--- src/rtl/fetch_pkg.sv ---
// Shared types and AXI constants for the instruction-fetch burst controller.
package fetch_pkg;
  typedef enum logic [1:0] {ST_IDLE, ST_REQ, ST_DATA, ST_DRAIN} fetch_state_e;

  localparam logic [1:0] AXI_BURST_INCR = 2'b01;
  localparam logic [2:0] AXI_SIZE_4B    = 3'd2;
endpackage

--- src/rtl/fetch_fifo.sv ---
// Synchronous fetch buffer: clear beats push, push and pop in one cycle leave count unchanged.
module fetch_fifo #(
  parameter  int DEPTH = 8,
  parameter  int WIDTH = 64,
  localparam int CNT_W = $clog2(DEPTH) + 1
) (
  input  logic             clk,
  input  logic             rst,
  input  logic             clr,
  input  logic             push,
  input  logic [WIDTH-1:0] wdata,
  input  logic             pop,
  output logic [WIDTH-1:0] rdata,
  output logic             empty,
  output logic [CNT_W-1:0] count
);
  localparam int PW = (DEPTH > 1) ? $clog2(DEPTH) : 1;

  logic [WIDTH-1:0] mem_q [DEPTH];
  logic [PW-1:0]    rd_ptr_q, rd_ptr_d, wr_ptr_q, wr_ptr_d;
  logic [CNT_W-1:0] count_q, count_d;
  logic             full, do_push, do_pop;

  function automatic logic [PW-1:0] nxt(input logic [PW-1:0] p);
    return (p == PW'(DEPTH - 1)) ? '0 : p + PW'(1);
  endfunction

  assign empty   = (count_q == '0);
  assign full    = (count_q == CNT_W'(DEPTH));
  assign count   = count_q;
  assign rdata   = empty ? '0 : mem_q[rd_ptr_q];
  assign do_push = push && !clr;
  assign do_pop  = pop && !empty && !clr;

  always_comb begin
    rd_ptr_d = rd_ptr_q;
    wr_ptr_d = wr_ptr_q;
    count_d  = count_q;
    if (clr) begin
      rd_ptr_d = '0;
      wr_ptr_d = '0;
      count_d  = '0;
    end else begin
      if (do_push) wr_ptr_d = nxt(wr_ptr_q);
      if (do_pop)  rd_ptr_d = nxt(rd_ptr_q);
      count_d = count_q + CNT_W'(do_push) - CNT_W'(do_pop);
    end
  end

  always_ff @(posedge clk or posedge rst) begin
    if (rst) begin
      rd_ptr_q <= '0;
      wr_ptr_q <= '0;
      count_q  <= '0;
    end else begin
      rd_ptr_q <= rd_ptr_d;
      wr_ptr_q <= wr_ptr_d;
      count_q  <= count_d;
    end
  end

  always_ff @(posedge clk) begin
    if (do_push) mem_q[wr_ptr_q] <= wdata;
  end

  // The controller only requests a burst when a whole burst fits.
  a_no_push_full: assert property (@(posedge clk) disable iff (rst) !(do_push && full));
endmodule

--- src/rtl/fetch_burst_ctrl.sv ---
// Instruction fetch: aligned AXI read bursts fill a buffer that feeds decode; redirects flush it.
module fetch_burst_ctrl
  import fetch_pkg::*;
#(
  parameter int                ADDR_W     = 32,
  parameter int                DATA_W     = 32,
  parameter int                BURST_LEN  = 4,
  parameter int                FIFO_DEPTH = 8,
  parameter logic [ADDR_W-1:0] RESET_PC   = '0
) (
  input  logic              clk,
  input  logic              rst,
  input  logic              jal,
  input  logic [ADDR_W-1:0] jal_addr,
  input  logic              jalr_jcond,
  input  logic [ADDR_W-1:0] jalr_jcond_addr,
  output logic              arvalid,
  input  logic              arready,
  output logic [ADDR_W-1:0] araddr,
  output logic [1:0]        arburst,
  output logic [2:0]        arsize,
  output logic [7:0]        arlen,
  input  logic              rvalid,
  output logic              rready,
  input  logic [DATA_W-1:0] rdata,
  input  logic              rlast,
  output logic              fetch_valid,
  input  logic              fetch_ready,
  output logic [DATA_W-1:0] fetch_instr,
  output logic [ADDR_W-1:0] fetch_pc
);
  localparam int                CNT_W       = $clog2(FIFO_DEPTH) + 1;
  localparam logic [ADDR_W-1:0] BURST_BYTES = ADDR_W'(BURST_LEN * 4);
  localparam logic [ADDR_W-1:0] ALIGN_MASK  = ~(BURST_BYTES - ADDR_W'(1));

  fetch_state_e      state_q, state_d;
  logic [ADDR_W-1:0] pc_q, pc_d, araddr_q, araddr_d, beat_q, beat_d;
  logic              arvalid_q, arvalid_d, rready_q, rready_d;
  logic              redir_q, redir_d, armed_q;
  logic              redirect, push, pop, empty, has_space;
  logic [ADDR_W-1:0] target;
  logic [CNT_W-1:0]  count;

  assign arburst  = AXI_BURST_INCR;
  assign arsize   = AXI_SIZE_4B;
  assign arlen    = 8'(BURST_LEN - 1);
  assign arvalid  = arvalid_q;
  assign araddr   = araddr_q;
  assign rready   = rready_q;

  assign redirect  = jal || jalr_jcond;
  assign target    = (jalr_jcond ? jalr_jcond_addr : jal_addr) & ~ADDR_W'(3);
  assign has_space = (count <= CNT_W'(FIFO_DEPTH - BURST_LEN));
  assign pop       = fetch_valid && fetch_ready;
  assign fetch_valid = !empty;

  always_comb begin
    state_d   = state_q;
    pc_d      = pc_q;
    araddr_d  = araddr_q;
    beat_d    = beat_q;
    arvalid_d = arvalid_q;
    rready_d  = rready_q;
    redir_d   = redir_q;
    push      = 1'b0;
    case (state_q)
      ST_IDLE: begin
        // armed_q holds off the first request for one cycle after reset.
        if (armed_q && has_space && !redirect) begin
          state_d   = ST_REQ;
          arvalid_d = 1'b1;
          araddr_d  = pc_q & ALIGN_MASK;
          redir_d   = 1'b0;
        end
      end
      ST_REQ: begin
        if (redirect) redir_d = 1'b1;
        if (arready) begin
          arvalid_d = 1'b0;
          rready_d  = 1'b1;
          beat_d    = araddr_q;
          state_d   = (redir_q || redirect) ? ST_DRAIN : ST_DATA;
        end
      end
      ST_DATA: begin
        if (rvalid) begin
          beat_d = beat_q + ADDR_W'(4);
          push   = !redirect && (beat_q >= pc_q);
          if (rlast) begin
            state_d  = ST_IDLE;
            rready_d = 1'b0;
            pc_d     = araddr_q + BURST_BYTES;
          end
        end
        if (redirect && !(rvalid && rlast)) state_d = ST_DRAIN;
      end
      ST_DRAIN: begin
        if (rvalid && rlast) begin
          state_d  = ST_IDLE;
          rready_d = 1'b0;
        end
      end
      default: state_d = ST_IDLE;
    endcase
    if (redirect) pc_d = target;
  end

  always_ff @(posedge clk or posedge rst) begin
    if (rst) begin
      state_q   <= ST_IDLE;
      pc_q      <= RESET_PC;
      araddr_q  <= '0;
      beat_q    <= '0;
      arvalid_q <= 1'b0;
      rready_q  <= 1'b0;
      redir_q   <= 1'b0;
      armed_q   <= 1'b0;
    end else begin
      state_q   <= state_d;
      pc_q      <= pc_d;
      araddr_q  <= araddr_d;
      beat_q    <= beat_d;
      arvalid_q <= arvalid_d;
      rready_q  <= rready_d;
      redir_q   <= redir_d;
      armed_q   <= 1'b1;
    end
  end

  fetch_fifo #(.DEPTH(FIFO_DEPTH), .WIDTH(DATA_W + ADDR_W)) u_fifo (
    .clk   (clk),
    .rst   (rst),
    .clr   (redirect),
    .push  (push),
    .wdata ({rdata, beat_q}),
    .pop   (pop),
    .rdata ({fetch_instr, fetch_pc}),
    .empty (empty),
    .count (count)
  );
endmodule

--- config.mk ---
export PLATFORM = asap7
export DESIGN_NAME = fetch_burst_ctrl
export DESIGN_NICKNAME = d
export VERILOG_FILES = /design/src/rtl/fetch_pkg.sv /design/src/rtl/fetch_fifo.sv /design/src/rtl/fetch_burst_ctrl.sv
export SDC_FILE = /design/constraint.sdc
export NUM_CORES = 1
export LEC_CHECK = 0
export BUFFER_PORTS_ARGS = -buffer_cell BUFx4_ASAP7_75t_R
export CORE_ASPECT_RATIO = 0.9
export CORE_MARGIN = 1.2
export CORE_UTILIZATION = 50
export CORNER = BC
export DETAILED_ROUTE_END_ITERATION = 10
export GPL_ROUTABILITY_DRIVEN = 0
export PLACE_DENSITY_LB_ADDON = 0.12
export RECOVER_POWER = 50
export SLEW_MARGIN = 25
export SYNTH_ARGS = -nofsm -noshare
export SYNTH_HDL_FRONTEND = slang
export SYNTH_HIERARCHICAL = 1
export SYNTH_MINIMUM_KEEP_SIZE = 0
export SYNTH_SLANG_ARGS = --single-unit
--- constraint.sdc ---
# times in ps, capacitances in fF
create_clock -name clk -period 515 [get_ports clk]
set_clock_uncertainty 20 [all_clocks]
set_input_delay 103 -clock clk [delete_from_list [all_inputs] [get_ports clk]]
set_output_delay 103 -clock clk [all_outputs]
set_load 0.5 [all_outputs]
--- asap7_excerpts/config.mk ---
# From asap7/config.mk (excerpt)
# A value set with ?= is a default, which the design's own settings replace.
export DONT_USE_CELLS          = *x1p*_ASAP7* *xp*_ASAP7*
export DONT_USE_CELLS          += SDF* ICG*
export IO_PLACER_H             ?= M4
export IO_PLACER_V             ?= M5
export PLACE_DENSITY ?= 0.60
export MIN_ROUTING_LAYER       ?= M2
export MIN_CLK_ROUTING_LAYER   ?= M4
export MAX_ROUTING_LAYER       ?= M7
--- asap7_excerpts/tech.lef ---
# From asap7/lef/asap7_tech_1x_201209.lef (excerpt)
LAYER M1
  TYPE ROUTING ;
  DIRECTION VERTICAL ;
  PITCH 0.036 ;
  WIDTH 0.018 ;
END M1
LAYER M2
  TYPE ROUTING ;
  DIRECTION HORIZONTAL ;
  WIDTH 0.018 ;
  PITCH 0.045 0.036 ;
END M2
LAYER M3
  TYPE ROUTING ;
  DIRECTION VERTICAL ;
  PITCH 0.036 ;
  WIDTH 0.018 ;
END M3
LAYER M4
  TYPE ROUTING ;
  DIRECTION HORIZONTAL ;
  PITCH 0.048 ;
  WIDTH 0.024 ;
END M4
LAYER M5
  TYPE ROUTING ;
  DIRECTION VERTICAL ;
  PITCH 0.048 ;
  WIDTH 0.024 ;
END M5
LAYER M6
  TYPE ROUTING ;
  DIRECTION HORIZONTAL ;
  PITCH 0.064 ;
  WIDTH 0.032 ;
END M6
LAYER M7
  TYPE ROUTING ;
  DIRECTION VERTICAL ;
  PITCH 0.064 ;
  WIDTH 0.032 ;
  TYPE ROUTING ;
  DIRECTION VERTICAL ;
END M7
# From asap7/lef/asap7sc7p5t_28_R_1x_220121a.lef (excerpt)
SITE asap7sc7p5t
  CLASS CORE ;
  SIZE 0.054 BY 0.270 ;
END asap7sc7p5t
--- asap7_excerpts/setRC.tcl ---
# From asap7/setRC.tcl (excerpt)
# Resistance in kohm and capacitance in fF, per um of wire. Final timing uses extracted values instead.
set_layer_rc -layer M2 -resistance 4.62311E-02 -capacitance 1.84542E-01
set_layer_rc -layer M3 -resistance 3.63251E-02 -capacitance 1.53955E-01
set_layer_rc -layer M4 -resistance 2.03083E-02 -capacitance 1.89434E-01
set_layer_rc -layer M5 -resistance 1.93005E-02 -capacitance 1.71593E-01
set_layer_rc -layer M6 -resistance 1.18619E-02 -capacitance 1.76146E-01
set_layer_rc -layer M7 -resistance 1.25311E-02 -capacitance 1.47030E-01
set_wire_rc -signal -resistance 3.23151E-02 -capacitance 1.73323E-01
set_wire_rc -clock -resistance 5.13971E-02 -capacitance 1.44549E-01
--- asap7_excerpts/cells.lib ---
/* Excerpt of the cell library that the flow read, with its values unchanged. It holds, for a
   selection of cell families, the type with the most total area after synthesis (run 1). It also
   covers part of the worst setup path after layout (run 1). Some of that path's arcs have their
   delay table, with only the index points near the path's slews and loads. Where several tables fit
   an arc's edges, the slowest sets its delay; tables that set no delay on this path are left out.
   Units and nominal conditions, the same in each file, are given once. Everything else is left out.
   */
/* asap7/lib/NLDM/asap7sc7p5t_AO_RVT_FF_nldm_211120.lib.gz */
library (asap7sc7p5t_AO_RVT_FF_nldm_211120) {
  delay_model : table_lookup;
  capacitive_load_unit (1,ff);
  leakage_power_unit : "1pW";
  time_unit : "1ps";
  voltage_unit : "1V";
  input_threshold_pct_fall : 50;
  input_threshold_pct_rise : 50;
  nom_temperature : 0;
  nom_voltage : 0.77;
  output_threshold_pct_fall : 50;
  output_threshold_pct_rise : 50;
  slew_lower_threshold_pct_fall : 10;
  slew_lower_threshold_pct_rise : 10;
  slew_upper_threshold_pct_fall : 90;
  slew_upper_threshold_pct_rise : 90;
  operating_conditions (PVT_0P77V_0C) {
    process : 1;
    temperature : 0;
    voltage : 0.77;
  }
  lu_table_template (delay_template_7x7_x1) {
    variable_1 : input_net_transition;
    variable_2 : total_output_net_capacitance;
  }
  cell (AO21x1_ASAP7_75t_R) {
    area : 0.08748;
    pin (Y) {
      direction : output;
      function : "(A1 * A2) + (B)";
      max_capacitance : 46.08;
      timing () {
        related_pin : "B";
        timing_sense : positive_unate;
        timing_type : combinational;
        when : "(!A1 * A2)";
        cell_fall (delay_template_7x7_x1) {
          index_1 ("10, 20, 40");
          index_2 ("0.72, 1.44");
          values ( \
            "16.1007, 18.2854", \
            "18.1893, 20.3957", \
            "21.4145, 23.7052" \
          );
        }
      }
    }
    pin (A1) {
      direction : input;
      capacitance : 0.620008;
    }
    pin (A2) {
      direction : input;
      capacitance : 0.634173;
    }
    pin (B) {
      direction : input;
      capacitance : 0.634463;
    }
  }
}
/* asap7/lib/NLDM/asap7sc7p5t_INVBUF_RVT_FF_nldm_220122.lib.gz */
library (asap7sc7p5t_INVBUF_RVT_FF_nldm_211120) {
  lu_table_template (delay_template_7x7_x1) {
    variable_1 : input_net_transition;
    variable_2 : total_output_net_capacitance;
  }
  cell (BUFx2_ASAP7_75t_R) {
    area : 0.0729;
    pin (Y) {
      direction : output;
      function : "A";
      max_capacitance : 92.16;
      timing () {
        related_pin : "A";
        timing_sense : positive_unate;
        timing_type : combinational;
        cell_rise (delay_template_7x7_x1) {
          index_1 ("10, 20");
          index_2 ("46.08, 92.16");
          values ( \
            "74.1835, 134.892", \
            "76.8973, 137.61" \
          );
        }
      }
    }
    pin (A) {
      direction : input;
      capacitance : 0.577042;
    }
  }
  cell (INVx1_ASAP7_75t_R) {
    area : 0.04374;
    pin (Y) {
      direction : output;
      function : "!A";
      max_capacitance : 46.08;
      timing () {
        related_pin : "A";
        timing_sense : negative_unate;
        timing_type : combinational;
        cell_rise (delay_template_7x7_x1) {
          index_1 ("40, 80, 160");
          index_2 ("5.76, 11.52");
          values ( \
            "30.6086, 45.8807", \
            "41.2033, 59.6935", \
            "55.8996, 80.5968" \
          );
        }
      }
    }
    pin (A) {
      direction : input;
      capacitance : 0.683716;
    }
  }
}
/* asap7/lib/NLDM/asap7sc7p5t_SIMPLE_RVT_FF_nldm_211120.lib.gz */
library (asap7sc7p5t_SIMPLE_RVT_FF_nldm_250407) {
  lu_table_template (delay_template_7x7) {
    variable_1 : input_net_transition;
    variable_2 : total_output_net_capacitance;
  }
  cell (AND5x1_ASAP7_75t_R) {
    area : 0.11664;
    pin (Y) {
      direction : output;
      function : "(A * B * C * D * E)";
      max_capacitance : 368.64;
      timing () {
        related_pin : "B";
        timing_sense : positive_unate;
        timing_type : combinational;
        cell_rise (delay_template_7x7) {
          index_1 ("20, 40, 80");
          index_2 ("5.76, 11.52, 23.04");
          values ( \
            "43.4719, 59.4063, 89.8932", \
            "47.1312, 63.1326, 93.6301", \
            "52.1567, 68.4345, 99.0986" \
          );
        }
      }
    }
    pin (A) {
      direction : input;
      capacitance : 0.565781;
    }
    pin (B) {
      direction : input;
      capacitance : 0.521039;
    }
    pin (C) {
      direction : input;
      capacitance : 0.519626;
    }
    pin (D) {
      direction : input;
      capacitance : 0.519304;
    }
    pin (E) {
      direction : input;
      capacitance : 0.560405;
    }
  }
  cell (NAND2x1_ASAP7_75t_R) {
    area : 0.08748;
    cell_leakage_power : 73.0228;
    leakage_power () {
      value : 73.0228;
    }
    pin (Y) {
      direction : output;
      function : "(!A) + (!B)";
      max_capacitance : 46.08;
    }
    pin (A) {
      direction : input;
      capacitance : 1.07898;
    }
    pin (B) {
      direction : input;
      capacitance : 1.08055;
    }
  }
  cell (NOR2x1_ASAP7_75t_R) {
    area : 0.08748;
    cell_leakage_power : 45.8729;
    leakage_power () {
      value : 45.8729;
    }
    pin (Y) {
      direction : output;
      function : "(!A * !B)";
      max_capacitance : 46.08;
      timing () {
        related_pin : "B";
        timing_sense : negative_unate;
        timing_type : combinational;
        cell_fall (delay_template_7x7) {
          index_1 ("80, 160, 320");
          index_2 ("0.72, 1.44");
          values ( \
            "14.1667, 18.6409", \
            "18.2503, 24.149", \
            "23.5388, 31.4111" \
          );
        }
      }
    }
    pin (A) {
      direction : input;
      capacitance : 1.08944;
    }
    pin (B) {
      direction : input;
      capacitance : 1.10419;
    }
  }
}
/* asap7/lib/NLDM/asap7sc7p5t_SEQ_RVT_FF_nldm_220123.lib */
library (asap7sc7p5t_SEQ_RVT_FF_nldm_220123) {
  cell (DFFHQNx1_ASAP7_75t_R) {
    area : 0.2916;
    leakage_power () {
      value : 150.698;
    }
    pin (QN) {
      direction : output;
      function : "IQN";
      max_capacitance : 46.08;
    }
    pin (CLK) {
      direction : input;
      capacitance : 0.52201;
    }
    pin (D) {
      direction : input;
      capacitance : 0.62135;
    }
    ff (IQN,IQNN) {
      clocked_on : "CLK";
      next_state : "!D";
    }
  }
}
After elaboration in Yosys (flattened, before gate mapping)
Memories as Yosys holds them, arrays and structs flattened.
Cells that the tools add are included.
W data, S select, Z words.
{"block": "classes", "n_reduce_logical": 31, "mux": 39, "n_eq_ne": 13, "magnitude_cmp": 2, "n_addsub": 6}
{"op": "$mux W32", "n": 7}
{"op": "$mux W64", "n": 1}
{"op": "$pmux W32 S2", "n": 1}
{"op": "$add A32 B3 Y32 const B", "n": 1}
{"op": "$add A32 B5 Y32 const B", "n": 1}
{"op": "$ge A32 B32 Y1", "n": 1}
{"op": "$mux W3", "n": 6}
{"op": "$reduce_bool A2 Y1", "n": 7}
{"op": "$mux W1", "n": 13}
{"op": "$mux W2", "n": 6}
{"op": "$ne A2 B2 Y1 const B", "n": 6}
{"op": "$reduce_and A3 Y1", "n": 4}
{"op": "$reduce_and A5 Y1", "n": 2}
{"op": "$logic_and A1 B1 Y1", "n": 9}
{"op": "$pmux W2 S4", "n": 1}
{"op": "$add A3 B1 Y3 const B", "n": 2}
{"op": "$eq A3 B3 Y1 const B", "n": 2}
{"op": "$ne A3 B3 Y1 const B", "n": 2}
{"op": "$add A4 B1 Y4", "n": 1}
{"op": "$eq A2 B2 Y1 const B", "n": 2}
{"op": "$le A4 B3 Y1 const B", "n": 1}
{"op": "$logic_not A4 Y1", "n": 1}
{"op": "$mux W4", "n": 1}
{"op": "$pmux W1 S2", "n": 2}
{"op": "other kinds (8)", "n": 11}
{"block": "word_totals", "mem_count": 1, "register_bits": 108, "ramBits": 512}
{"name": "u_fifo.mem_q", "words": 8, "word_bits": 64, "rd": 1, "rd_ports_with_merged_regs": 0, "write_ports": 1, "line_no": "fetch_fifo.sv:19", "source": "logic [WIDTH-1:0] mem_q [DEPTH];"}

Logic depth before layout (Yosys ltp)
Gate-level depths: netlist (run 1).
{"block": "logic_depth", "ltp_word": 9, "ltp_mapped": 14, "ltp_nobuf": 13}

Cells and area by module
The synthesis (run 1) kept the hierarchy.
{"mod": "fetch_fifo", "seq_area_each_um2": 153.090, "instances": 1, "cells_per_inst": 2519, "area_per_inst_um2": 338.970}
{"mod": "fetch_burst_ctrl", "seq_area_each_um2": 35.634, "instances": 1, "cells_per_inst": 683, "area_per_inst_um2": 93.225}

Worst setup path before layout (run 1)
No wires, ideal clock.
{"block": "synth_timing", "path_kind": "input-to-reg", "start": "in jal", "end": "reg u_fifo.count_q[2], in the netlist u_fifo/count[2]", "cell_stages": 13, "arrival_ps": 366.9, "slack_ps": 113.5, "path_buffers": 3, "t_required_ps": 480.4, "setup_ps": 14.6, "path_cell_list": "BUFx2 -> NOR2x1 -> BUFx2 -> AND5x1 -> AND5x1 -> AO211x2 -> BUFx3 -> AND3x1 -> OAI21x1 -> FAx1 -> XNOR2x2 -> XNOR2x2 -> AND2x2"}
{"block": "synth_between", "elab_chain_cells": 9, "elab_cells_between_ends": 10, "classes_between": "add/sub: 2; mux: 3; reduce/logical: 5"}
{"element": "start: declaration", "line_no": "fetch_burst_ctrl.sv:13", "source": "input logic jal,"}
{"element": "$logic_or A1 B1 Y1", "line_no": "fetch_burst_ctrl.sv:51", "source": "assign redirect = jal || jalr_jcond;"}
{"element": "$logic_not A1 Y1", "line_no": "fetch_burst_ctrl.sv:88", "source": "push = !redirect && (beat_q >= pc_q);"}
{"element": "$logic_and A1 B1 Y1", "line_no": "fetch_burst_ctrl.sv:88"}
{"element": "$mux W1", "line_no": "fetch_burst_ctrl.sv:86", "source": "if (rvalid) begin"}
{"element": "$mux W1", "line_no": "fetch_burst_ctrl.sv:66", "source": "case (state_q)"}
{"element": "via push", "line_no": "fetch_burst_ctrl.sv:40", "source": "logic redirect, push, pop, empty, has_space;"}
{"element": "$logic_and A1 B1 Y1", "line_no": "fetch_fifo.sv:32", "source": "assign do_push = push && !clr;"}
{"element": "$add A4 B1 Y4", "line_no": "fetch_fifo.sv:46", "source": "count_d = count_q + CNT_W'(do_push) - CNT_W'(do_pop);"}
{"element": "$sub A4 B1 Y4", "line_no": "fetch_fifo.sv:46"}
{"element": "$mux W4", "line_no": "fetch_fifo.sv:39", "source": "if (clr) begin"}
{"element": "via u_fifo.count_d[2]", "line_no": "fetch_fifo.sv:21", "source": "logic [CNT_W-1:0] count_q, count_d;"}
{"element": "end signal: assignment", "line_no": "fetch_fifo.sv:58", "source": "count_q <= count_d;"}
{"element": "end: declaration", "line_no": "fetch_fifo.sv:21"}
The timed path passes the listed nets, and every way through them passes these cells.
A chain may end at the register's enable or synchronous reset.

Worst setup path in the final report (run 1)
{"block": "layout_timing", "start": "reg state_q[1]", "end": "mem u_fifo.mem_q[1][50]"}
{"block": "layout_between", "elab_chain_cells": 5}
{"element": "start: declaration", "line_no": "fetch_burst_ctrl.sv:36", "source": "fetch_state_e state_q, state_d;"}
{"element": "start signal: assignment", "line_no": "fetch_burst_ctrl.sv:119", "source": "state_q <= state_d;"}
{"element": "$eq A2 B2 Y1", "line_no": "fetch_burst_ctrl.sv:66"}
{"element": "$mux W1", "line_no": "fetch_burst_ctrl.sv:66"}
{"element": "via push", "line_no": "fetch_burst_ctrl.sv:40"}
{"element": "$logic_and A1 B1 Y1", "line_no": "fetch_fifo.sv:32"}
{"element": "$mux W1", "line_no": "fetch_fifo.sv:63", "source": "if (do_push) mem_q[wr_ptr_q] <= wdata;"}
{"element": "$mux W1 (implied by the code)", "line_no": "fetch_fifo.sv:63"}
{"element": "end: declaration", "line_no": "fetch_fifo.sv:19"}
The timed path passes the listed nets, and every way through them passes these cells.

Cells and area after synthesis (run 1), for the excerpt's cell types
{"lib_cell": "DFFHQNx1", "n": 512, "area_um2": 149.299}
{"lib_cell": "NOR2x1", "n": 538, "area_um2": 47.064}
{"lib_cell": "NAND2x1", "n": 533, "area_um2": 46.627}
{"lib_cell": "AO21x1", "n": 526, "area_um2": 46.014}
{"lib_cell": "BUFx2", "n": 174, "area_um2": 12.685}
{"lib_cell": "INVx1", "n": 100, "area_um2": 4.374}
{"lib_cell": "AND5x1", "n": 10, "area_um2": 1.166}
{"lib_cell": "types not in the excerpt (43)", "n": 809, "area_um2": 124.965}
{"lib_cell": "total", "n": 3202, "area_um2": 432.195}

Worst setup path after layout (run 1), arc by arc
Extracted parasitics: loads include the wires, and delays are computed at the effective capacitance, not at the whole load.
{"block": "layout_launch", "path_kind": "reg-to-reg", "launch_clock_arrival_ps": 81.8}
{"lib_cell": "DFFASRHQNx1", "arc": "CLK to QN", "edge_in_out": "rise to fall", "input_wire_delay_ps": 0.0, "input_transition_ps": 15.0, "fanout": 8, "load_fF": 6.36, "arc_delay_ps": 60.6, "out_arrival_ps": 142.4}
{"lib_cell": "INVx1", "arc": "A to Y", "edge_in_out": "fall to rise", "input_wire_delay_ps": 0.8, "input_transition_ps": 44.8, "fanout": 7, "load_fF": 6.54, "arc_delay_ps": 33.8, "out_arrival_ps": 176.9}
{"lib_cell": "AND3x1", "arc": "B to Y", "edge_in_out": "rise to rise", "input_wire_delay_ps": 0.6, "input_transition_ps": 47.9, "fanout": 6, "load_fF": 6.90, "arc_delay_ps": 40.6, "out_arrival_ps": 218.1}
{"lib_cell": "AND5x1", "arc": "B to Y", "edge_in_out": "rise to rise", "input_wire_delay_ps": 2.3, "input_transition_ps": 47.9, "fanout": 2, "load_fF": 1.36, "arc_delay_ps": 35.8, "out_arrival_ps": 256.2}
{"lib_cell": "AND5x1", "arc": "E to Y", "edge_in_out": "rise to rise", "input_wire_delay_ps": 0.1, "input_transition_ps": 16.3, "fanout": 1, "load_fF": 0.99, "arc_delay_ps": 31.3, "out_arrival_ps": 287.7}
{"lib_cell": "AO211x2", "arc": "A2 to Y", "edge_in_out": "rise to rise", "input_wire_delay_ps": 0.1, "input_transition_ps": 13.6, "fanout": 14, "load_fF": 12.75, "arc_delay_ps": 35.5, "out_arrival_ps": 323.2}
{"lib_cell": "AND5x1", "arc": "E to Y", "edge_in_out": "rise to rise", "input_wire_delay_ps": 6.7, "input_transition_ps": 50.4, "fanout": 2, "load_fF": 1.51, "arc_delay_ps": 35.1, "out_arrival_ps": 365.0}
{"lib_cell": "BUFx2", "arc": "A to Y", "edge_in_out": "rise to rise", "input_wire_delay_ps": 0.1, "input_transition_ps": 17.0, "fanout": 72, "load_fF": 79.40, "arc_delay_ps": 107.2, "out_arrival_ps": 472.3}
{"lib_cell": "NOR2x1", "arc": "B to Y", "edge_in_out": "rise to fall", "input_wire_delay_ps": 26.6, "input_transition_ps": 273.2, "fanout": 1, "load_fF": 0.90, "arc_delay_ps": 23.8, "out_arrival_ps": 522.7}
{"lib_cell": "AO21x1", "arc": "B to Y", "edge_in_out": "fall to fall", "input_wire_delay_ps": 0.1, "input_transition_ps": 36.8, "fanout": 1, "load_fF": 0.86, "arc_delay_ps": 21.3, "out_arrival_ps": 544.0}
{"block": "layout_path_end", "arrival_ps": 544.1, "t_required_ps": 571.9, "slack_ps": 27.8}

==> results of run 1 <==
## per-layer routing
metal,global-route usage,part of all wire
M6,0,0.00011
M2,0.267,0.41
M4,0.0274,0.092
M7,0,0
M3,0.221,0.48
M5,0.0136,0.019
## cell usage in the layout (no fill, tap or decap), drive strengths merged
cell type    n
TIELO       29
OAI21       17
DFFHQN     512
DFFASRHQN  104
CKINVDC      1
OR2         14
AO32         5
NAND2      533
AOI22       12
AND3        35
BUF        293
AO222       22
MAJ          4
OA222        5
TIEHI      109
OA22         3
AOI221       1
NOR3         2
AO33       128
NOR2       538
OA21       111
INV        116
AO221        8
AND4         4
OR5          9
OAI22        2
AO211        2
XOR2         2
XNOR2       33
AOI21       26
AO22        25
OR4         20
AND5        10
AND2        20
FA           1
OA211       10
OR3         27
AO21       582
## flip-flops by register name (all words and copies together), names as in the netlist, 2 cells and up
name and count:
u_fifo/mem_q 512, beat_q 30, pc_q 30, araddr 28, u_fifo/count 4, u_fifo/rd_ptr_q 3
u_fifo/wr_ptr_q 3, state_q 2
## final cells by class
class | instances | share of cell area
Multi-Input combinational cell | 2211 | 0.466
Sequential cell | 616 | 0.410
Timing Repair Buffer | 249 | 0.0545
Clock buffer | 44 | 0.0263
Tap cell | 256 | 0.0162
Tie cell | 138 | 0.0131
Inverter | 103 | 0.0101
Clock inverter | 14 | 0.00333
## power breakdown
group	total [W]	switching (W)	internal (W)
clock	0.00134	0.000655	0.000689
sequential	0.00219	0.000195	0.00199
combinational	0.00108	0.000526	0.000556
## through the flow
step / instances / setup WS (ps)
after floorplan: 3337 / 113
after global placement: 3573 / 81.6
after detailed placement: 3573 / 78.0
after CTS: 3631 / 37.3
after global routing: 3631 / 16.7
final: 3631 / 27.8
## how the worst max path moves through the flow
stage,endpoint,slack [ps]
2_1_floorplan,u_fifo/count[2],113
3_3_place_gp,u_fifo/mem_q[6][8],82
3_5_place_dp,u_fifo/mem_q[6][8],78
4_1_cts,fetch_pc[0],37
5_1_grt,u_fifo/mem_q[1][46],17
6_report,u_fifo/mem_q[1][50],28
## logic make-up (layout without fill, tap and decap cells)
family,after synthesis,in the layout
flops,616,616
xor+xnor,35,35
compound gates,959,959
fa+ha+maj,5,5
buf+inv,372,410
simple gates,1212,1212
other cells,3,138
## critical path, stage by stage (launching register included)
cell,delay (ps)
DFFASRHQNx1,61
INVx1,34
AND3x1,41
AND5x1,36
AND5x1,31
AO211x2,35
AND5x1,35
BUFx2,107
NOR2x1,24
AO21x1,21
==> flow_summary.yaml, run 1 <==
drt:
  m3WireLength_microns: 4530
  vias: 29200
  wl_m2_microns: 3900
  wl_m4_microns: 870
  drc: 0
  routed_wl_microns: 9470
  first_iter_violations: 730
  antenna_left: 0
  viasPerCell: 8.03
  wl_per_cell_microns: 2.61
  detail_route.first_pass.iterations: 4
yosys:
  synthArstFlopShare: 0.169
  synth_area_leaders: "DFFHQNx1 (35%), NOR2x1 (11%), NAND2x1 (11%)"
  synth_adder_area_share: 0.00169
  synth_area_leader_cell: "DFFHQNx1"
  synth_cells: 3202
  yosys.area_share.simple: 0.248
  avgSynthCellArea_sq_um: 0.135
  synth_seq_cells: 616
  synth_xor_area_frac: 0.0132
  ys.flop_type: "DFFHQNx1"
  synth_compound_area_frac: 0.233
  synth_comb_area_leader: "simple AND/OR/NAND/NOR gates"
  ys_top_cells_by_count: "NOR2x1 (538), NAND2x1 (533), AO21x1 (526)"
  synth.most_common_cell: "NOR2x1"
  synth-warning-count: 33
  synth.top_cell.area_share: 0.345
  synth_area_sq_um: 432
  synth_seq_area_share: 0.437
  synth_cell_types: 50
sta:
  max_freq_mhz: 2050
  drv_slew: 33
  timing.hold.ws_ps: 19.5
  worst_pin_slew_ps: 332
  hold_viol_final: 0
  finalSetupViolations: 0
  finalSetupTns_ps: 0
  min_period_ps: 487
  rsz0062_at_grt: "no"
  slew_headroom: -0.0363
  period_share: 0.946
cells_and_area:
  multi_input_area_sq_um: 215
  register_area_sq_um: 189
  drive_gt1_frac: 0.213
  final_core_util: 0.540
  fin_area_sq_um: 460
  areaGrowthSynthToFinish_pct: 6.46
  layout.nets: 3455
  diodes: 0
  fillers: 4221
clock_tree:
  postCtsHoldBufs: 0
  cts-root-buf: "BUFx8"
  h-tree-depth: 1
  cts_tree: "built"
  worstSkewPairLatency_ps: 83
  clock_sinks: 616
  post-cts-setup-buffers: 0
  numCtsBuffers: 31
  clock_path_buffers: 3
  cts_resized: 0
  clk_pin_slew_worst_paths_ps: 20
place:
  io_buffers: 194
  post_dp_cell_area_sq_um: 449
  hpwl_microns: 5920
grt:
  grt_pass1_vias: 27000
  grt_pass1_wl_microns: 14600
  grt_usage: 0.109
  gr-total-overflow: 0
  grt_start_max_net_pins: 95
worst_hold_path:
  hold_class: "in2reg"
  min_delay_path_depth: 2
  hold_end: "u_fifo/mem_q[3][57]"
  hold_start: "rdata[25]"
critical_path:
  path_class: "reg2reg"
  arrival_ps: 544
  worstPathRequired_ps: 572
  path_max_fanout: 72
  reg2reg_to: "u_fifo/mem_q[1][50]"
  rr_startpoint: "state_q[1]"
  r2r_slack_ps: 28
  crit_path_start: "state_q[1]"
  reg2regPathDepth: 9
  crit_path_end_kind: "flip-flop"
  start_kind: "flip-flop"
power_and_ir_drop:
  p_leak_nw: 299
  power.density_nw_per_um2: 10000
  ir_worst_vdd_mv: 4.19
  power_w: 0.00462
die:
  design.die.area_sq_um: 1010
  row_count: 102
  placeableCoreArea_sq_um: 852
  ios: 216
  die_x_microns: 33.4
  die_h_microns: 30.3
  start_util: 0.507
outcome:
  violations: "max-capacitance violations, max-slew violations"
  outcome: "finished with violations"
run:
  maxCapViolations: 1
Power figures use the tool's default switching activity.
==> run 2: changes to the inputs <==
--- a/config.mk
+++ b/config.mk
@@ -7,7 +7,7 @@
 export LEC_CHECK = 0
 export BUFFER_PORTS_ARGS = -buffer_cell BUFx4_ASAP7_75t_R
 export CORE_ASPECT_RATIO = 0.9
-export CORE_MARGIN = 1.2
+export CORE_MARGIN = 1
 export CORE_UTILIZATION = 50
 export CORNER = BC
 export DETAILED_ROUTE_END_ITERATION = 10
==> flow_summary.yaml, run 2 (synthesis gave the netlist of run 1 again) <==
outcome:
  outcome: "finished with violations"
  violations: "max-capacitance violations, max-slew violations"
cells_and_area:
  fillers: 4280
  largest_reg_flops: 512
  top_regs: "u_fifo/mem_q (512), beat_q (30), pc_q (30)"
  layout_common_cells: "NOR2x1 (538), NAND2x1 (532), AO21x1 (526), DFFHQNx1 (512), BUFx4 (195)"
  diodes: 0
  regMostFlops: "u_fifo/mem_q"
  layout_commonest_cell: "NOR2x1"
  layout.nets: 3451
  final_cell_count_no_fill: 3628
  areaGrowthSynthToFinish_pct: 6.20
  drive_gt1_frac: 0.212
grt:
  use_m2: 0.286
  grt_pass1_wl_microns: 14500
  grt_start_max_net_pins: 111
  grt_usage: 0.113
  busiest_layer: "M2"
  gr-total-overflow: 0
  grtUsagem4: 0.0263
  grt_pass1_vias: 26700
  m3_usage: 0.226
drt:
  wl_per_cell_microns: 2.62
  drc: 0
  detail_route.first_pass.iterations: 4
  first_iter_violations: 772
  antenna_left: 0
  viasPerCell: 8.01
  routed_wl_microns: 9500
  vias: 29100
die:
  design.die.area_sq_um: 986
  start_util: 0.502
  die_x_microns: 33.0
  row_count: 103
  ios: 216
  placeableCoreArea_sq_um: 860
  die_h_microns: 29.9
place:
  hpwl_microns: 5950
  place_inst: 3571
  io_buffers: 194
  dp_slack_ps: 78.9
clock_tree:
  postCtsHoldBufs: 0
  post-cts-setup-buffers: 0
  clock_path_buffers: 3
  numCtsBuffers: 31
  worstSkewPairLatency_ps: 80
  cts-root-buf: "BUFx8"
  clk_pin_slew_worst_paths_ps: 18
  cts_resized: 0
  clock_sinks: 616
  cts_tree: "built"
  h-tree-depth: 1
critical_path:
  arrival_ps: 365
  crit_path_end_kind: "output pin"
  start_kind: "flip-flop"
  path_buf_inv: 2
  worstPathRequired_ps: 392
  slowest_delay_ps: 71
  path_class: "reg2out"
  path_max_fanout: 96
  critPathTopFamily: "flip-flops"
  cp_cell_sequence: "BUFx6f -> NAND2x1 -> AO33x2 -> OA21x2 -> BUFx4"
  crit_path_top_delay_cell: "DFFASRHQNx1"
power_and_ir_drop:
  ir_worst_vdd_mv: 4.01
  pwr-share-seq: 0.478
  switching_share: 0.297
  internal_power_w: 0.00323
  p_switching_w: 0.00136
  power.share.clock: 0.286
  combinationalPowerShare: 0.236
  p_leak_nw: 297
  power.density_nw_per_um2: 10000
  power_w: 0.00459
sta:
  slew_headroom: -0.0580
  timing.hold.ws_ps: 21.0
  finalSetupTns_ps: 0
  hold_viol_final: 0
  worst_pin_slew_ps: 339
  finalSetupViolations: 0
  worst_slack_ps: 26.9
  drv_slew: 52
  min_period_ps: 488
  period_share: 0.948
  rsz0062_at_grt: "no"
  max_freq_mhz: 2050
worst_hold_path:
  hold_class: "reg2reg"
run:
  maxCapViolations: 2
-- run 2: per-layer routing --
metal / routed length [microns] / vias to the layer above
M7: 0 / -
M6: 0 / 0
M5: 161 / 0
M4: 890 / 156
M3: 4500 / 1585
M2: 3950 / 16200
M1: - / 11100
-- run 2: metrics by stage --
| step | cell area, sq um | utilization |
|---|---|---|
| 2_1_floorplan | 438 | - |
| 3_3_place_gp | 449 | 0.522 |
| 3_5_place_dp | 449 | 0.522 |
| 4_1_cts | 462 | 0.537 |
| 5_1_grt | 459 | 0.533 |
| 6_report | 459 | 0.533 |
-- run 2: final cells by class --
cell class              count  area, sq um  area share
clock buffers              49         12.3      0.0268
clock inverters             8        0.612     0.00133
repair buffers            245         24.6      0.0537
flip-flops and latches    616          189       0.411
well taps                 258         7.52      0.0164
tie cells                 138         6.04      0.0132
inverters                 103         4.62      0.0101
multi-input cells        2211          215       0.467
-- run 2: power by group through the flow --
| stage | sequential (W) | combinational (W) | clock, W |
|---|---|---|---|
| final | 0.00219 | 0.00108 | 0.00131 |
| after global routing | 0.00220 | 0.00113 | 0.00137 |
| after CTS | 0.00219 | 0.00108 | 0.00132 |
| after detailed placement | 0.00225 | 0.00108 | 0 |
| after global placement | 0.00225 | 0.00107 | 0 |
| after floorplan | 0.00221 | 0.000889 | 0 |
-- run 2: path summary, 6_finish.rpt --
check                                   startpoint  depth (start not counted)                  to  slack, ps
max in group asynchronous                      rst                          3          beat_q[13]        203
worst min register to register           beat_q[7]                          1           beat_q[7]         21
worst max-delay path            u_fifo/rd_ptr_q[1]                          5     fetch_instr[20]         27
min in group asynchronous                      rst                          2     u_fifo/count[3]         25
worst min-delay path                     beat_q[7]                          1           beat_q[7]         21
worst max register to register          state_q[1]                          9  u_fifo/mem_q[6][5]         41
-- run 2: worst register-to-register path: cells and delay by family, from the launching register on --
kind,cells,stage delay (ps)
buffers and inverters,2,115
AO/OA/AOI/OAI,2,56
flip-flops,1,62
AND/OR/NAND/NOR,5,218
==> run 3: changes to the inputs <==
--- a/config.mk
+++ b/config.mk
@@ -14,6 +14,8 @@
 export GPL_ROUTABILITY_DRIVEN = 0
 export PLACE_DENSITY_LB_ADDON = 0.12
 export RECOVER_POWER = 50
+export REMOVE_ABC_BUFFERS = 1
+export SETUP_SLACK_MARGIN = 30.0
 export SLEW_MARGIN = 25
 export SYNTH_ARGS = -nofsm -noshare
 export SYNTH_HDL_FRONTEND = slang
==> flow_summary.yaml, run 3 (synthesis gave the netlist of run 1 again) <==
cells_and_area:
  layout_common_cells: "NOR2x1 (538), AO21x1 (526), DFFHQNx1 (512), NAND2x1 (511), BUFx4 (192)"
  drive_gt1_frac: 0.226
  regMostFlops: "u_fifo/mem_q"
  largest_reg_flops: 512
  final_cell_count_no_fill: 3661
  top_regs: "u_fifo/mem_q (512), beat_q (30), pc_q (30)"
  diodes: 0
  fillers: 4320
  final_core_util: 0.542
  areaGrowthSynthToFinish_pct: 7.92
  layout.nets: 3484
  layout_commonest_cell: "NOR2x1"
critical_path:
  path_buf_inv: 3
  crit_path_top_delay_cell: "DFFASRHQNx1"
  arrival_ps: 358
  worstPathRequired_ps: 392
  slowest_delay_ps: 59
  r2r_slack_ps: 40
  critPathTopFamily: "compound AO/OA/AOI/OAI gates"
  reg2regPathDepth: 10
  path_max_fanout: 45
  path_class: "reg2out"
  crit_path_end_kind: "output pin"
  cp_cell_sequence: "INVx1 -> AND2x2 -> BUFx6f -> AO33x2 -> OA21x2 -> BUFx4"
  cp_num_cells: 6
  start_kind: "flip-flop"
clock_tree:
  h-tree-depth: 1
  worstSkewPairLatency_ps: 84
  cts_tree: "built"
  cts-root-buf: "BUFx8"
  clk_pin_slew_worst_paths_ps: 15
  clock_path_buffers: 3
  postCtsHoldBufs: 0
  numCtsBuffers: 31
  clock_sinks: 616
drt:
  antenna_left: 0
  routed_wl_microns: 9780
  first_iter_violations: 799
  wl_m2_microns: 4060
  top_layer: "M6"
  wl_per_cell_microns: 2.67
  drc: 0
  detail_route.first_pass.iterations: 4
  viasPerCell: 8.03
  wl_m4_microns: 926
  m3WireLength_microns: 4620
  vias: 29400
power_and_ir_drop:
  p_leak_nw: 311
  power_w: 0.00461
  power.density_nw_per_um2: 9890
  ir_worst_vdd_mv: 5.29
sta:
  worst_pin_slew_ps: 316
  drv_slew: 0
  max_freq_mhz: 2080
  timing.hold.ws_ps: 21.6
  period_share: 0.933
  rsz0062_at_grt: "no"
  hold_viol_final: 0
  finalSetupViolations: 0
  slew_headroom: 0.0138
  min_period_ps: 481
  finalSetupTns_ps: 0
grt:
  grt_usage: 0.114
  grt_pass1_vias: 26700
  gr-total-overflow: 0
  grt_start_max_net_pins: 178
  grt_pass1_wl_microns: 14600
outcome:
  violations: "max-capacitance violations"
  outcome: "finished with violations"
die:
  design.die.area_sq_um: 986
  die_h_microns: 29.9
  row_count: 103
  start_util: 0.502
  die_x_microns: 33.0
  placeableCoreArea_sq_um: 860
  ios: 216
place:
  io_buffers: 194
  hpwl_microns: 6100
  place_inst: 3591
worst_hold_path:
  min_delay_path_depth: 1
  hold_class: "reg2reg"
run:
  maxCapViolations: 1
## run 3: layout make-up
| class | count | area (sq um) | share of cell area |
|---|---|---|---|
| repair buffers | 277 | 30.3 | 0.0649 |
| inverters | 103 | 4.67 | 0.0100 |
| flip-flops and latches | 616 | 189 | 0.405 |
| well taps | 258 | 7.52 | 0.0161 |
| clock buffers | 45 | 12.1 | 0.0259 |
| tie cells | 138 | 6.04 | 0.0129 |
| clock inverters | 12 | 1.34 | 0.00288 |
| repair inverters | 1 | 0.0875 | 0.000188 |
| multi-input cells | 2211 | 216 | 0.463 |
## run 3: metrics by stage
stage | cell area, sq um | setup WS, ps
after floorplan | 414 | -1634
after detailed placement | 451 | 67.4
after CTS | 465 | 44.9
after global placement | 451 | 69.0
after global routing | 466 | 22.1
final | 466 | 34.5
## run 3: repair_timing
action | in CTS | in global routing
endpoints found under the setup margin | 1 | 22
setup buffers | 2 | 1
pin swaps | 0 | 22
gates cloned | 1 | 7
resized for setup | 0 | 24
## run 3: final timing paths
kind	start	endpoint
worst max-delay path	u_fifo/rd_ptr_q[0]	fetch_instr[8]
worst min-delay path	beat_q[20]	beat_q[20]
worst max register to register	beat_q[17]	u_fifo/mem_q[0][17]
worst min register to register	beat_q[20]	beat_q[20]
max in group asynchronous	rst	araddr[30]
min in group asynchronous	rst	u_fifo/count[3]
## run 3: layer usage
metal / global-route usage / vias up
M1: - / 11100
M2: 0.286 / 16400
M3: 0.229 / 1730
M4: 0.0259 / 175
M5: 0.0135 / 4
M6: 0 / 0
M7: 0 / -
## run 3: report_power, final
part / switching (W) / total [W] / leakage [nW] / internal (W)
Sequential: 0.000199 / 0.00219 / 75.7 / 0.00200
Clock: 0.000653 / 0.00133 / 12.8 / 0.000681
Combinational: 0.000527 / 0.00108 / 222 / 0.000557
Total: 0.00138 / 0.00461 / 311 / 0.00323
